===== config.mk =====
export PLATFORM = ihp-sg13g2
export DESIGN_NAME = uart_tx_core
export DESIGN_NICKNAME = d
export VERILOG_FILES = /design/src/rtl/uart_tx_core.sv
export SDC_FILE = /design/constraint.sdc
export NUM_CORES = 1
export LEC_CHECK = 0
export ABC_AREA = 1
export BUFFER_PORTS_ARGS = -buffer_cell sg13g2_buf_2
export CAP_MARGIN = 0
export CORE_ASPECT_RATIO = 0.75
export CORE_UTILIZATION = 25
export DETAILED_ROUTE_END_ITERATION = 10
export HOLD_SLACK_MARGIN = 0.1
export SYNTH_ARGS = -nofsm -noshare
export SYNTH_HDL_FRONTEND = slang
export SYNTH_SLANG_ARGS = --single-unit

===== constraint.sdc =====
create_clock -name clk -period 1.2 [get_ports clk]
set_clock_uncertainty 0.15 [all_clocks]
set_input_delay 0.24 -clock clk [delete_from_list [all_inputs] [get_ports clk]]
set_output_delay 0.24 -clock clk [all_outputs]
set_load 0.02 [all_outputs]

===== src/rtl/uart_tx_core.sv =====
// ---------------------------------------------------------------------------
// uart_tx_core
// Transmit-only UART with a small word FIFO in front of the serialiser.
// Bit timing comes from a clk-domain divider (CLK_HZ/BAUD) used as an enable.
// Frame: start(0), DATA_BITS LSB first, optional parity, STOP_BITS stop(1).
//
// Ports
//   clk        : single clock, all logic on the rising edge
//   rst_n      : asynchronous active-low reset
//   s_data     : word to transmit, captured on an accepting edge
//   s_valid    : s_data valid
//   s_ready    : FIFO can accept a word (low while in reset or full)
//   tx         : serial line, registered, idle high
//   busy       : registered, high while a frame is on the line
//   fifo_count : words currently held in the FIFO (0..FIFO_DEPTH)
// ---------------------------------------------------------------------------
module uart_tx_core #(
   parameter int CLK_HZ     = 50_000_000,
   parameter int BAUD       = 115200,
   parameter int DATA_BITS  = 8,
   parameter int PARITY     = 0,
   parameter int STOP_BITS  = 1,
   parameter int FIFO_DEPTH = 4
) (
   input  logic                          clk,
   input  logic                          rst_n,
   input  logic [DATA_BITS-1:0]          s_data,
   input  logic                          s_valid,
   output logic                          s_ready,
   output logic                          tx,
   output logic                          busy,
   output logic [$clog2(FIFO_DEPTH):0]   fifo_count
);

   localparam int DIV    = CLK_HZ / BAUD;
   localparam int BAUD_W = (DIV > 2) ? $clog2(DIV) : 1;
   localparam int PTR_W  = (FIFO_DEPTH > 2) ? $clog2(FIFO_DEPTH) : 1;
   localparam int BIT_W  = 3;

   localparam logic [BAUD_W-1:0] BAUD_LAST = BAUD_W'(DIV - 1);
   localparam logic [BAUD_W-1:0] BAUD_ONE  = BAUD_W'(1);
   localparam logic [BAUD_W-1:0] BAUD_ZERO = BAUD_W'(0);
   localparam logic [BIT_W-1:0]  DATA_LAST = BIT_W'(DATA_BITS - 1);
   localparam logic [BIT_W-1:0]  STOP_LAST = BIT_W'(STOP_BITS - 1);
   localparam logic [BIT_W-1:0]  BIT_ONE   = BIT_W'(1);
   localparam logic [BIT_W-1:0]  BIT_ZERO  = BIT_W'(0);
   localparam logic [PTR_W-1:0]  PTR_ONE   = PTR_W'(1);
   localparam logic [PTR_W-1:0]  PTR_ZERO  = PTR_W'(0);
   localparam logic [PTR_W:0]    CNT_ONE   = (PTR_W + 1)'(1);
   localparam logic [PTR_W:0]    CNT_ZERO  = (PTR_W + 1)'(0);
   localparam logic [PTR_W:0]    CNT_FULL  = (PTR_W + 1)'(FIFO_DEPTH);

   // Illegal configurations stop elaboration.
   if (DIV < 2) begin : g_bad_div
      $error("uart_tx_core: CLK_HZ/BAUD must be at least 2");
   end
   if (DATA_BITS < 5 || DATA_BITS > 8) begin : g_bad_data
      $error("uart_tx_core: DATA_BITS must be 5..8");
   end
   if (PARITY < 0 || PARITY > 2) begin : g_bad_parity
      $error("uart_tx_core: PARITY must be 0, 1 or 2");
   end
   if (STOP_BITS < 1 || STOP_BITS > 2) begin : g_bad_stop
      $error("uart_tx_core: STOP_BITS must be 1 or 2");
   end
   if (FIFO_DEPTH < 2 || (FIFO_DEPTH & (FIFO_DEPTH - 1)) != 0) begin : g_bad_depth
      $error("uart_tx_core: FIFO_DEPTH must be a power of two >= 2");
   end

   typedef enum logic [2:0] {
      S_IDLE   = 3'd0,
      S_START  = 3'd1,
      S_DATA   = 3'd2,
      S_PARITY = 3'd3,
      S_STOP   = 3'd4
   } state_e;

   // Even parity is the XOR of the data bits; odd parity is its inverse.
   function automatic logic parity_of(input logic [DATA_BITS-1:0] d);
      logic p;
      p = ^d;
      if (PARITY == 2) begin
         p = ~p;
      end else begin
         p = p;
      end
      return p;
   endfunction

   logic [DATA_BITS-1:0] mem_q [FIFO_DEPTH];
   logic [PTR_W-1:0]     wr_ptr_q;
   logic [PTR_W-1:0]     rd_ptr_q;
   logic [PTR_W:0]       count_q;
   logic [PTR_W:0]       count_d;

   state_e               state_q;
   logic [BAUD_W-1:0]    baud_q;
   logic [BIT_W-1:0]     bit_q;
   logic [DATA_BITS-1:0] shift_q;
   logic                 par_q;
   logic                 tx_q;
   logic                 busy_q;

   logic                 push_s;
   logic                 pop_s;
   logic                 tick_s;
   logic                 frame_end_s;
   logic [DATA_BITS-1:0] head_s;

   // Ready depends only on the current count, so a full FIFO never takes a
   // word even on an edge where the serialiser pops.
   assign s_ready    = rst_n && (count_q < CNT_FULL);
   assign push_s     = s_valid && s_ready;
   assign head_s     = mem_q[rd_ptr_q];
   assign tx         = tx_q;
   assign busy       = busy_q;
   assign fifo_count = count_q;

   // Baud tick, end-of-frame detect and pop request.
   always_comb begin
      tick_s      = (baud_q == BAUD_LAST);
      frame_end_s = (state_q == S_STOP) && tick_s && (bit_q == STOP_LAST);
      if (count_q != CNT_ZERO) begin
         pop_s = (state_q == S_IDLE) || frame_end_s;
      end else begin
         pop_s = 1'b0;
      end
   end

   // Next FIFO occupancy; a simultaneous push and pop leaves it unchanged.
   always_comb begin
      count_d = count_q;
      case ({push_s, pop_s})
         2'b10:   count_d = count_q + CNT_ONE;
         2'b01:   count_d = count_q - CNT_ONE;
         default: count_d = count_q;
      endcase
   end

   // FIFO storage write; contents need no reset, pointers gate validity.
   always_ff @(posedge clk) begin
      if (push_s) begin
         mem_q[wr_ptr_q] <= s_data;
      end
   end

   // FIFO pointers and occupancy; pointers wrap naturally (power-of-two depth).
   always_ff @(posedge clk or negedge rst_n) begin
      if (!rst_n) begin
         wr_ptr_q <= PTR_ZERO;
         rd_ptr_q <= PTR_ZERO;
         count_q  <= CNT_ZERO;
      end else begin
         if (push_s) begin
            wr_ptr_q <= wr_ptr_q + PTR_ONE;
         end
         if (pop_s) begin
            rd_ptr_q <= rd_ptr_q + PTR_ONE;
         end
         count_q <= count_d;
      end
   end

   // Frame FSM with registered tx/busy and the baud divider.
   always_ff @(posedge clk or negedge rst_n) begin
      if (!rst_n) begin
         state_q <= S_IDLE;
         baud_q  <= BAUD_ZERO;
         bit_q   <= BIT_ZERO;
         shift_q <= '0;
         par_q   <= 1'b0;
         tx_q    <= 1'b1;
         busy_q  <= 1'b0;
      end else begin
         case (state_q)
            S_IDLE: begin
               baud_q <= BAUD_ZERO;
               if (pop_s) begin
                  shift_q <= head_s;
                  par_q   <= parity_of(head_s);
                  bit_q   <= BIT_ZERO;
                  tx_q    <= 1'b0;
                  busy_q  <= 1'b1;
                  state_q <= S_START;
               end else begin
                  tx_q   <= 1'b1;
                  busy_q <= 1'b0;
               end
            end
            S_START: begin
               if (tick_s) begin
                  baud_q  <= BAUD_ZERO;
                  tx_q    <= shift_q[0];
                  shift_q <= shift_q >> 1;
                  bit_q   <= BIT_ZERO;
                  state_q <= S_DATA;
               end else begin
                  baud_q <= baud_q + BAUD_ONE;
               end
            end
            S_DATA: begin
               if (tick_s) begin
                  baud_q <= BAUD_ZERO;
                  if (bit_q == DATA_LAST) begin
                     bit_q <= BIT_ZERO;
                     if (PARITY != 0) begin
                        tx_q    <= par_q;
                        state_q <= S_PARITY;
                     end else begin
                        tx_q    <= 1'b1;
                        state_q <= S_STOP;
                     end
                  end else begin
                     tx_q    <= shift_q[0];
                     shift_q <= shift_q >> 1;
                     bit_q   <= bit_q + BIT_ONE;
                  end
               end else begin
                  baud_q <= baud_q + BAUD_ONE;
               end
            end
            S_PARITY: begin
               if (tick_s) begin
                  baud_q  <= BAUD_ZERO;
                  bit_q   <= BIT_ZERO;
                  tx_q    <= 1'b1;
                  state_q <= S_STOP;
               end else begin
                  baud_q <= baud_q + BAUD_ONE;
               end
            end
            S_STOP: begin
               if (tick_s) begin
                  baud_q <= BAUD_ZERO;
                  if (bit_q == STOP_LAST) begin
                     bit_q <= BIT_ZERO;
                     // Queued word goes straight into a new start bit.
                     if (pop_s) begin
                        shift_q <= head_s;
                        par_q   <= parity_of(head_s);
                        tx_q    <= 1'b0;
                        busy_q  <= 1'b1;
                        state_q <= S_START;
                     end else begin
                        tx_q    <= 1'b1;
                        busy_q  <= 1'b0;
                        state_q <= S_IDLE;
                     end
                  end else begin
                     bit_q <= bit_q + BIT_ONE;
                  end
               end else begin
                  baud_q <= baud_q + BAUD_ONE;
               end
            end
            default: begin
               state_q <= S_IDLE;
               baud_q  <= BAUD_ZERO;
               bit_q   <= BIT_ZERO;
               tx_q    <= 1'b1;
               busy_q  <= 1'b0;
            end
         endcase
      end
   end

endmodule


Word-level counts from Yosys, hierarchy flattened
Memories as Yosys holds them, arrays and structs flattened.
Cells that the tools add are included.
- memories kept: 1
- memory bits (writable): 32
- output and inout bits: 6
- input port bits: 11
- logic and storage cells: 94
- flip-flop bits (word level): 32
- bitwise logic cells: 1
- equal/unequal tests: 17
- add/subtract/negate cells: 6
- reductions and logical operators: 18
- magnitude comparators: 1
- muxes and demuxes: 41
- memories (memory ; words ; width ; read ports ; clocked after memory_dff ; write ports ; RTL line ; source):
    mem_q ; 4 ; 8 ; 1 ; 0 ; 1 ; 90 ; logic [DATA_BITS-1:0] mem_q [FIFO_DEPTH];
- operator list (cell ; count):
    two-way mux 8 bit ; 6
    two-way mux 3 bit ; 13
    case mux 8 bit (4 select lines) ; 1
    two-way mux 9 bit ; 2
    case mux 3 bit (5 select lines) ; 1
    two-way mux 1 bit ; 14
    inequality test 2 bit, second input constant ; 7
    case mux 3 bit (4 select lines) ; 1
    adder 9 x 1 -> 9 bit, second input constant ; 1
    equality test 9 bit, second input constant ; 1
    AND reduction 7 bit ; 1
    adder 3 x 1 -> 3 bit, second input constant ; 2
    equality test 3 x 2 -> 1 bit, second input constant ; 2
    equality test 3 bit, second input constant ; 2
    zero test 3 bit ; 2
    case mux 3 bit (2 select lines) ; 1
    AND reduction 6 bit ; 1
    case mux 1 bit (5 select lines) ; 1
    AND reduction 5 bit ; 1
    adder 2 x 1 -> 2 bit, second input constant ; 2
    logical AND 1 bit ; 4
    inequality test 2 x 1 -> 1 bit, second input constant ; 2
    AND reduction 4 bit ; 1
    nonzero test 4 bit ; 1
    14 further kinds ; 14

Longest topological paths before layout
Gate-level depths: netlist of the first run.
- word-level depth: 9
- mapped depth: 13
- depth with buffers taken out: 13

Worst setup path after synthesis of the first run
OpenSTA, ideal clock, no wires.
- path type: input to register
- start: in rst_n
- end: mem mem_q[0][0]
- slack: -0.119 ns
- buffers on the path: 1
- cell stages on the path: 6
- data arrival time: 1.041 ns
- cells stage by stage: nor2b_1 nand2_2 nor2_1 nand2_2 buf_2 o21ai_1
- longest elaborated chain between the ends: 4
- RTL lines (what ; RTL line ; source):
    start: declaration ; 26 ; input logic rst_n,
    logical AND 1 bit ; 112 ; assign s_ready = rst_n && (count_q < CNT_FULL);
    logical AND 1 bit ; 113 ; assign push_s = s_valid && s_ready;
    two-way mux 1 bit ; 142 ; if (push_s) begin
    two-way mux 1 bit (implied by the code) ; 143 ; mem_q[wr_ptr_q] <= s_data;
    end: declaration ; 90 ;
Every way passes these cells.

Final worst setup path of the first run
- start: reg state_q[1]
- end: reg state_q[0]
- longest elaborated chain between the ends: 9
- RTL lines (what ; RTL line ; source):
    start: declaration ; 96 ; state_e state_q;
    start signal: assignment ; 167 ; state_q <= S_IDLE;
    start signal: assignment ; 184 ; state_q <= S_START;
    start signal: assignment ; 196 ; state_q <= S_DATA;
    equality test 3 bit ; 122, 175 ;
    logical AND 1 bit (2 in a row) ; 122 ; frame_end_s = (state_q == S_STOP) && tick_s && (bit_q == STOP_LAST);
    logical OR 1 bit ; 124 ; pop_s = (state_q == S_IDLE) || frame_end_s;
    two-way mux 1 bit ; 123 ; if (count_q != CNT_ZERO) begin
    two-way mux 1 bit ; 238 ; if (pop_s) begin
    two-way mux 3 bit ; 235 ; if (bit_q == STOP_LAST) begin
    two-way mux 3 bit ; 233 ; if (tick_s) begin
    case mux 3 bit (5 select lines) ; 175 ; case (state_q)
Several ways; a longest one is shown, not always the timed one. The select of a mux whose other input is x is not followed.
A chain may end at the register's enable or synchronous reset.

==> flow_metrics.env, run 1 <==
export IMPL_layout_min_cycle_time_ps=1300
export IMPL_gr_usage_metal3_pct=7.59
export IMPL_grt_pass1_wl_um=18000
export IMPL_yosysUniqueCellTypes=31
export IMPL_finalMaxSlewViolations=0
export IMPL_tightest_slew_ps=254
export IMPL_syn_area_mm2=0.00576
export IMPL_netlist_instances=373
export IMPL_routed_via_density=5.22
export IMPL_start_kind="flip-flop"
export IMPL_drv_fanout=1
export IMPL_hold_viol_final=0
export IMPL_grt_usage_pct=4.41
export IMPL_pre_cts_slack_ps=-145
export IMPL_period_share_pct=108
export IMPL_grt_ovfl_total=0
export IMPL_crit_arrival_ps=1320
export IMPL_start_util_pct=25.6
export IMPL_crit_family="simple AND/OR/NAND/NOR gates"
export IMPL_numCtsBuffers=17
export IMPL_clock_path_buffers=2
export IMPL_multi_input_area_mm2=0.00224
export IMPL_internal_power_mw=5.04
export IMPL_tap_cells=0
export IMPL_cp_startpoint="state_q[1]"
export IMPL_post_drt_wl_per_cell_um=19.9
export IMPL_p_sw_share_pct=14.8
export IMPL_hold_path_startpoint="s_valid"
export IMPL_grt_util_metal4_pct=0
export IMPL_worst_slack_ps=-99.4
export IMPL_regArea_mm2=0.00315
export IMPL_finalSetupViolations=21
export IMPL_clockPowerShare_pct=49.8
export IMPL_htree_levels=4
export IMPL_cpMaxStageDelayCell="dfrbpq_2"
export IMPL_cts_tree="done"
export IMPL_diodes=0
export IMPL_hold_buffers=8
export IMPL_synth_top_area_share_pct=54.5
export IMPL_path_depth=12
export IMPL_final_common_cell="buf_1"
export IMPL_busiest_layer="Metal2"
export IMPL_ir_worst_vdd_v=0.00595
export IMPL_ys_warn_count=1
export IMPL_rows=34
export IMPL_cp_cell_sequence="inv_4 > nand2_2 > buf_2 > nand2_2 > nand2_2 > inv_2 > nor2_2 > inv_2 > nand2_2 > nor3_2 > buf_2 > o21ai_1"
export IMPL_p_switching_mw=0.874
export IMPL_path_clk_slew_ps=30
export IMPL_avgSynthCellArea_um2=15.4
export IMPL_p_comb_share_pct=1.5
export IMPL_synth_main_ff_cell="dfrbpq_1"
export IMPL_via_count=2900
export IMPL_clock_sinks=64
export IMPL_end_kind="flip-flop"
export IMPL_drv_cap=0
export IMPL_fin_setup_tns_ps=-1250
export IMPL_routed_wl_um=11100
export IMPL_seq_power_share_pct=48.6
export IMPL_drt_pass1_iterations=4
export IMPL_synth_area_leader_cell="dfrbpq_1"
export IMPL_seq_area_frac_synth_pct=54.5
export IMPL_r2r_cells=12
export IMPL_drt_iter0_markers=111
export IMPL_final_cell_mix="buf_1, o21ai_1, dfrbpq_1"
export IMPL_criticalPathCategory="reg2reg"
export IMPL_r2r_start="state_q[1]"
export IMPL_max_slew_margin_pct=89.9
export IMPL_r2r_end="state_q[0]"
export IMPL_fin_util_pct=36.5
export IMPL_required_ps=1220
export IMPL_die_w_um=210
export IMPL_r2r_slack_ps=-100
export IMPL_holdWs_ps=96.2
export IMPL_grt_max_degree=17
export IMPL_rsz0062_at_grt="yes"
export IMPL_synthTopCellsByArea="dfrbpq_1, o21ai_1, nand2_1, inv_1, a21oi_1"
export IMPL_antenna_found_initial=0
export IMPL_outcome="finished, violations left"
export IMPL_grt_pass1_vias=3093
export IMPL_violations="max-fanout violations, negative setup slack"
export IMPL_cp_slowest_stage_delay_ps=200
export IMPL_clockRootBuffer="buf_8"
export IMPL_cp_max_fo=4
export IMPL_power_leakage_nw=948
export IMPL_endpoint="state_q[0]"
export IMPL_drive_above_1_share_pct=25.7
export IMPL_powerDensity_mw_per_mm2=721
export IMPL_fin_nets=554
export IMPL_io_buffers=16
export IMPL_gp_congestion=0.463
export IMPL_worstSkewPairLatency_ps=290
export IMPL_die_h_um=166
export IMPL_globalRoutemetal2Util_pct=10.3
export IMPL_fmax_ghz=0.770
export IMPL_route_detailed_drc=0
export IMPL_critPathMostFrequentCell="nand2_2"
export IMPL_ioPinCount=17
export IMPL_crit_buf_inv=5
export IMPL_dieArea_mm2=0.0350
export IMPL_syn_to_final_growth_pct=42.3
export IMPL_core_mm2=0.0225
export IMPL_min_path_type="in2reg"
export IMPL_place_hpwl_um=8030
export IMPL_route_antenna_remaining_nets=0
export IMPL_ys_seq_elements=64
export IMPL_num_fill_cells=1434
routing by layer:
layer | wire length, um | vias up | part of all wire [%]
Metal1 | - | 1568 | -
Metal2 | 5860 | 1298 | 53
Metal3 | 5070 | 31 | 46
Metal4 | 115 | 3 | 1.0
Metal5 | 19 | - | 0.17
logic make-up (layout without fill, tap and decap cells):
family,count (synthesis),in the layout,share of synthesized area [%]
AND/OR/NAND/NOR,140,140,20.8
flip-flops,64,64,54.5
multiplexers,1,1,0.315
AO/OA/AOI/OAI,91,91,14.5
buffers and inverters,71,223,8.51
other,1,32,0.126
XOR/XNOR,5,5,1.26
what timing repair did:
item | CTS | global route
endpoints found under the setup margin | 18 | 35
pin swaps | 8 | 13
setup buffers | 15 | 19
hold endpoints to repair | 34 | 1
resized for setup | 20 | 39
power groups by stage:
stage,logic [mW],registers (mW),clock network [mW]
floorplan,0.0354,2.90,0
global placement,0.0709,2.90,0
detailed placement,0.0731,2.90,0
CTS,0.0903,2.87,3.00
global route,0.103,2.87,3.09
finish,0.0908,2.87,2.94
state kept, by name (all words and copies together), names as in the netlist:
| name | count |
|---|---|
| fifo_count | 3 |
| shift_q | 8 |
| wr_ptr_q | 2 |
| tx | 1 |
| bit_q | 3 |
| baud_q | 9 |
| mem_q | 32 |
| busy | 1 |
| state_q | 3 |
| rd_ptr_q | 2 |
cells in the mapped netlist, types with 2 or more instances:
cell	instances
nor3_2	3
xnor2_1	4
a21oi_1	27
nand3_1	11
inv_1	52
inv_4	2
buf_1	6
nand4_1	2
nand2_2	13
inv_2	5
nand3b_1	2
nand2b_1	4
nor3_1	7
buf_2	4
dfrbpq_1	64
nor2_1	25
o21ai_1	61
nor2b_1	3
nor2_2	9
nand2_1	58
area by class of cell:
class | count | area share (%)
Sequential cell | 64 | 38.5
Multi-Input combinational cell | 237 | 27.3
Timing Repair Buffer | 132 | 16.5
Clock buffer | 32 | 10.5
Inverter | 59 | 4.32
Tie cell | 32 | 2.83
worst register-to-register path, delay by kind of cell, from the launching register on:
family / cells / stage delay (ps)
flops: 1 / 200
simple gates: 6 / 400
compound gates: 1 / 70
buf+inv: 5 / 350
metrics by stage:
step | power, mW | cell area [um^2] | instances
6_report | 5.91 | 8190 | 556
5_1_grt | 6.07 | 8190 | 556
4_1_cts | 5.96 | 7870 | 542
3_5_place_dp | 2.97 | 6700 | 487
3_3_place_gp | 2.97 | 6700 | 487
2_1_floorplan | 2.93 | 6020 | 404
worst min-delay path by stage:
stage                     slack, ps          end  cells past startpoint
final                           100  wr_ptr_q[1]                      4
after global routing            100  wr_ptr_q[1]                      4
after CTS                        50  wr_ptr_q[0]                      3
after detailed placement        130  mem_q[2][2]                      2
after global placement          130  mem_q[3][3]                      2
after floorplan                 110    baud_q[0]                      1
Note: power is estimated with default switching activity, not from simulation.
==> run 2, diff against run 1 <==
--- a/config.mk
+++ b/config.mk
@@ -5,7 +5,6 @@
 export SDC_FILE = /design/constraint.sdc
 export NUM_CORES = 1
 export LEC_CHECK = 0
-export ABC_AREA = 1
 export BUFFER_PORTS_ARGS = -buffer_cell sg13g2_buf_2
 export CAP_MARGIN = 0
 export CORE_ASPECT_RATIO = 0.75
==> flow_metrics.env, run 2 <==
export IMPL_synth_xor_area_share_pct=3.85
export IMPL_avgSynthCellArea_um2=22.0
export IMPL_core_mm2=0.0223
export IMPL_finalMaxSlewViolations=0
export IMPL_drv_cap=0
export IMPL_post_drt_wl_per_cell_um=22.9
export IMPL_min_path_type="in2reg"
export IMPL_grt_max_degree=17
export IMPL_stdcell_count=422
export IMPL_grt_pass1_wl_um=15400
export IMPL_fin_util_pct=35.3
export IMPL_routed_wl_um=9680
export IMPL_route_detailed_drc=0
export IMPL_critPathMostFrequentCell="buf_1"
export IMPL_place_hpwl_um=7080
export IMPL_yosysUniqueCellTypes=27
export IMPL_hold_depth=4
export IMPL_antenna_found_initial=0
export IMPL_metal2_length_um=5340
export IMPL_synth_area_leader_cell="dfrbpq_1"
export IMPL_routed_via_density=5.44
export IMPL_ioPinCount=17
export IMPL_clockRootBuffer="buf_8"
export IMPL_r2r_end="bit_q[1]"
export IMPL_fin_nets=420
export IMPL_cpMaxStageDelayCell="dfrbpq_1"
export IMPL_grt_pass1_vias=2447
export IMPL_drive_above_1_share_pct=20.6
export IMPL_syn_area_mm2=0.00566
export IMPL_r2r_cells=8
export IMPL_drv_fanout=1
export IMPL_worstSkewPairLatency_ps=290
export IMPL_cp_max_fo=4
export IMPL_layout_min_cycle_time_ps=1270
export IMPL_r2r_slack_ps=-70
export IMPL_hold_path_startpoint="s_valid"
export IMPL_largest_reg_flops=32
export IMPL_reg_largest_list="mem_q (32), baud_q (9), shift_q (8)"
export IMPL_start_util_pct=25.4
export IMPL_hold_viol_final=0
export IMPL_criticalPathCategory="reg2reg"
export IMPL_route_antenna_remaining_nets=0
export IMPL_holdWs_ps=137
export IMPL_crit_buf_inv=3
export IMPL_ys_top_cells_by_count="dfrbpq_1, mux2_1, nor2_1"
export IMPL_ir_worst_vdd_v=0.00587
export IMPL_synth_comb_area_leader="multiplexers"
export IMPL_worst_slack_ps=-68.0
export IMPL_cp_slowest_stage_delay_ps=170
export IMPL_gp_congestion=0.456
export IMPL_end_kind="flip-flop"
export IMPL_yosys_area_share_simple_pct=12.9
export IMPL_period_share_pct=106
export IMPL_crit_arrival_ps=1270
export IMPL_die_w_um=209
export IMPL_rsz0062_at_grt="yes"
export IMPL_synth_mux_area_share_pct=22.7
export IMPL_powerDensity_mw_per_mm2=775
export IMPL_fin_total_pwr_mw=6.09
export IMPL_final_common_cell="buf_1"
export IMPL_cp_cell_sequence="or2_1 > buf_2 > buf_1 > nor3_2 > buf_1 > a21o_2 > nand4_1 > o21ai_1"
export IMPL_drt_iter0_markers=76
export IMPL_clock_path_buffers=2
export IMPL_synth_main_ff_cell="dfrbpq_1"
export IMPL_diodes=0
export IMPL_top_register="mem_q"
export IMPL_dr_wl_metal4_um=130
export IMPL_pre_cts_slack_ps=-77.1
export IMPL_via_count=2295
export IMPL_violations="max-fanout violations, negative setup slack"
export IMPL_grt_usage_pct=4.02
export IMPL_yosysMostFrequentCell="dfrbpq_1"
export IMPL_metal3_length_um=4200
export IMPL_synthTopCellsByArea="dfrbpq_1, mux2_1, mux4_1, xnor2_1, nor2_1"
export IMPL_io_buffers=16
export IMPL_netlist_instances=257
export IMPL_r2r_start="baud_q[3]"
export IMPL_syn_to_final_growth_pct=39.0
export IMPL_max_slew_margin_pct=90.6
export IMPL_dp_cells=367
export IMPL_fmax_ghz=0.789
export IMPL_grt_ovfl_total=0
export IMPL_seq_area_frac_synth_pct=55.4
export IMPL_min_to="wr_ptr_q[0]"
export IMPL_ys_warn_count=1
export IMPL_clock_sinks=64
export IMPL_synth_compound_area_share_pct=3.11
export IMPL_top_layer="Metal5"
export IMPL_tap_cells=0
export IMPL_tightest_slew_ps=237
export IMPL_finalSetupViolations=23
export IMPL_final_cell_mix="buf_1, dfrbpq_1, mux2_1"
export IMPL_die_h_um=165
export IMPL_crit_family="simple AND/OR/NAND/NOR gates"
export IMPL_numCtsBuffers=17
export IMPL_drt_pass1_iterations=4
export IMPL_dieArea_mm2=0.0345
export IMPL_required_ps=1210
export IMPL_cts_tree="done"
export IMPL_ys_seq_elements=64
export IMPL_synth_top_area_share_pct=55.4
export IMPL_path_clk_slew_ps=30
export IMPL_power_leakage_nw=956
export IMPL_htree_levels=4
export IMPL_rows=34
export IMPL_start_kind="flip-flop"
export IMPL_outcome="finished, violations left"
[run 2: cell count changes after synthesis, sizes merged, moves of 4 or more]
cell	delta
buf	-5
mux2	+53
a21oi	-22
mux4	+8
or3	+4
nand2	-57
xnor2	+8
nor2	-13
o21ai	-48
inv	-51
[run 2: metrics by stage]
stage	TNS [ps]	cell area, um^2
after global routing	-3310	7860
after floorplan	-3240	5910
after detailed placement	-2970	6630
after global placement	-2060	6630
final	-948	7860
after CTS	-768	7760
[run 2: layer usage]
| layer | track usage (%) | vias up |
|---|---|---|
| Metal2 | 10.2 | 1009 |
| Metal1 | - | 1257 |
| Metal4 | 0 | 2 |
| Metal5 | 0 | - |
| Metal3 | 6.30 | 27 |
[run 2: repair_timing]
action / 4_1_cts / 5_1_grt
hold endpoints to repair: 32 / 0
pin swaps: 5 / 16
setup buffers: 9 / 7
hold buffers: 8 / 0
endpoints found under the setup margin: 27 / 59
resized for setup: 17 / 13
[run 2: worst max-delay path by stage]
stage,startpoint,endpoint,depth (start not counted)
after global routing,baud_q[3],bit_q[1],8
after floorplan,bit_q[2],shift_q[0],6
after CTS,bit_q[2],shift_q[6],6
after global placement,rst_n,baud_q[4],4
final,baud_q[3],bit_q[1],8
after detailed placement,rst_n,baud_q[5],4
[run 2: logic make-up (layout without fill, tap and decap cells)]
kind of cell           count (synthesis)  count (layout)
AND/OR/NAND/NOR                       81              81
flip-flops                            64              64
multiplexers                          62              62
AO/OA/AOI/OAI                         19              19
XOR/XNOR                              15              15
buffers and inverters                 15             149
other                                  1              32
[run 2: report_power, final]
group	switching [mW]	internal, mW
logic	0.0826	0.0914
clock network	0.797	2.13
registers	0.0328	2.96
total	0.913	5.18
[run 2: area by class of cell]
type | instances | area, um^2
fill | 1398 | 14400
sequential | 64 | 3140
multi-input combinational | 177 | 2490
timing repair buffer | 109 | 1090
clock buffer | 32 | 858
tie | 32 | 232
inverter | 8 | 45.4
[run 2: worst min-delay path, stage by stage]
cell     delay, ps
buf_2           60
nand2_2         50
buf_1          110
xnor2_1         70
==> run 3, diff against run 2 <==
--- a/config.mk
+++ b/config.mk
@@ -11,6 +11,8 @@
 export CORE_UTILIZATION = 25
 export DETAILED_ROUTE_END_ITERATION = 10
 export HOLD_SLACK_MARGIN = 0.1
+export MAX_ROUTING_LAYER = Metal4
+export REMOVE_ABC_BUFFERS = 1
 export SYNTH_ARGS = -nofsm -noshare
 export SYNTH_HDL_FRONTEND = slang
 export SYNTH_SLANG_ARGS = --single-unit
==> flow_metrics.env, run 3 (same netlist as run 2, synthesis figures left out) <==
export IMPL_outcome="finished, violations left"
export IMPL_violations="max-fanout violations, negative setup slack"
export IMPL_holdWs_ps=151
export IMPL_dp_cells=365
export IMPL_clock_path_buffers=2
export IMPL_drv_fanout=1
export IMPL_drive_above_1_share_pct=22.7
export IMPL_routed_via_density=5.65
export IMPL_finalSetupViolations=16
export IMPL_min_to="tx"
export IMPL_grt_usage_pct=5.77
export IMPL_cpMaxStageDelayCell="or3_1"
export IMPL_p_comb_share_pct=2.9
export IMPL_grt_pass1_wl_um=15900
export IMPL_drt_pass1_iterations=4
export IMPL_numCtsBuffers=17
export IMPL_ir_worst_vdd_v=0.00460
export IMPL_finalMaxSlewViolations=0
export IMPL_hold_viol_final=0
export IMPL_p_switching_mw=0.859
export IMPL_seq_power_share_pct=50.8
export IMPL_hold_depth=2
export IMPL_period_share_pct=116
export IMPL_diodes=0
export IMPL_worst_slack_ps=-197
export IMPL_htree_levels=4
export IMPL_drv_cap=0
export IMPL_reg_largest_list="mem_q (32), baud_q (9), shift_q (8)"
export IMPL_stdcell_count=397
export IMPL_route_antenna_remaining_nets=0
export IMPL_clockRootBuffer="buf_8"
export IMPL_antenna_found_initial=0
export IMPL_r2r_start="baud_q[3]"
export IMPL_internal_power_mw=5.04
export IMPL_cp_cell_sequence="or2_1 > or3_1 > buf_2 > o21ai_1 > nand3_1 > buf_8 > mux2_1"
export IMPL_path_clk_slew_ps=30
export IMPL_grt_max_degree=17
export IMPL_final_cell_mix="dfrbpq_1, mux2_1, buf_1"
export IMPL_min_path_type="reg2reg"
export IMPL_p_sw_share_pct=14.6
export IMPL_cp_slowest_stage_delay_ps=180
export IMPL_die_w_um=209
export IMPL_crit_arrival_ps=1420
export IMPL_io_buffers=16
export IMPL_layout_min_cycle_time_ps=1400
export IMPL_powerDensity_mw_per_mm2=768
export IMPL_end_kind="flip-flop"
export IMPL_clock_sinks=64
export IMPL_r2r_cells=7
export IMPL_start_kind="flip-flop"
export IMPL_start_util_pct=25.4
export IMPL_drt_iter0_markers=117
export IMPL_gp_congestion=0.561
export IMPL_cts_tree="done"
export IMPL_tap_cells=0
export IMPL_crit_family="simple AND/OR/NAND/NOR gates"
export IMPL_hold_path_startpoint="tx"
export IMPL_r2r_end="shift_q[0]"
export IMPL_tightest_slew_ps=234
export IMPL_die_h_um=165
export IMPL_fin_setup_tns_ps=-2180
export IMPL_grt_ovfl_total=0
export IMPL_worstSkewPairLatency_ps=290
export IMPL_ioPinCount=17
export IMPL_via_count=2245
export IMPL_post_drt_wl_per_cell_um=24.4
export IMPL_dieArea_mm2=0.0345
export IMPL_routed_wl_um=9670
export IMPL_clockPowerShare_pct=46.3
export IMPL_max_slew_margin_pct=90.7
export IMPL_largest_reg_flops=32
export IMPL_criticalPathCategory="reg2reg"
export IMPL_r2r_slack_ps=-200
export IMPL_fin_nets=410
export IMPL_top_register="mem_q"
export IMPL_power_leakage_nw=967
export IMPL_rsz0062_at_grt="yes"
export IMPL_place_hpwl_um=7080
export IMPL_rows=34
export IMPL_fmax_ghz=0.716
export IMPL_core_mm2=0.0223
export IMPL_grt_pass1_vias=2516
export IMPL_cp_max_fo=8
export IMPL_syn_to_final_growth_pct=35.9
export IMPL_route_detailed_drc=0
export IMPL_required_ps=1220
export IMPL_num_fill_cells=1395
export IMPL_final_common_cell="dfrbpq_1"
export IMPL_crit_buf_inv=2
[run 3: cell types whose count changed in the layout (fill, tap and decap cells not counted), moves of 2 or more]
cell,change
buf_4,-2
nor3_2,+3
nor2_2,-2
buf_2,+5
buf_1,-28
nor2_1,+2
nor3_1,-3
[run 3: layer usage]
metal | vias up | routed length, um | GRT usage (%) | share of wire (%)
Metal3 | 25 | 4230 | 6.75 | 44
Metal5 | - | 0 | - | 0
Metal1 | 1224 | - | - | -
Metal2 | 996 | 5340 | 10.3 | 55
Metal4 | 0 | 97 | 0 | 1.0
[run 3: area by class of cell]
class | count | area, um^2 | share of cell area, %
flip-flops and latches | 64 | 3140 | 40.9
multi-input cells | 177 | 2510 | 32.6
repair buffers | 99 | 1010 | 13.2
clock buffers | 17 | 749 | 9.75
tie cells | 32 | 232 | 3.02
inverters | 8 | 43.5 | 0.566
[run 3: timing repair]
| item | 4_1_cts | 5_1_grt |
|---|---|---|
| pin swaps | 5 | 14 |
| setup buffers | 7 | 6 |
| setup endpoints to repair | 19 | 59 |
| endpoints found under the hold margin | 32 | 0 |
| gates resized for setup | 8 | 30 |
| hold buffers | 8 | 0 |
[run 3: worst max path at each step]
| stage | from | to | slack [ps] | depth (start not counted) |
|---|---|---|---|---|
| after global routing | baud_q[6] | shift_q[6] | -260 | 7 |
| after detailed placement | baud_q[3] | shift_q[6] | -160 | 7 |
| after floorplan | bit_q[0] | shift_q[0] | -350 | 5 |
| final | baud_q[3] | shift_q[0] | -200 | 7 |
| after CTS | baud_q[3] | shift_q[6] | -180 | 7 |
| after global placement | baud_q[3] | shift_q[6] | -100 | 7 |
[run 3: power groups by stage]
stage / clock network, mW / logic, mW / registers, mW
detailed placement: 0 / 0.152 / 3.02
global route: 2.86 / 0.193 / 3.00
CTS: 2.77 / 0.171 / 2.99
finish: 2.73 / 0.172 / 3.00
global placement: 0 / 0.150 / 3.02
floorplan: 0 / 0.0760 / 3.02
[run 3: stage by stage]
step	cell area [um^2]	util, %	setup WS, ps	power [mW]
2_1_floorplan	5820	-	-346	3.10
5_1_grt	7690	34.5	-259	6.06
4_1_cts	7560	33.9	-176	5.93
3_3_place_gp	6610	29.7	-96.1	3.17
3_5_place_dp	6610	29.7	-164	3.17
6_report	7690	34.5	-197	5.90
[run 3: tightest hold or removal path, stage by stage, from the launching register on]
cell      delay [ps]
dfrbpq_1         160
inv_1             40
o21ai_1           60
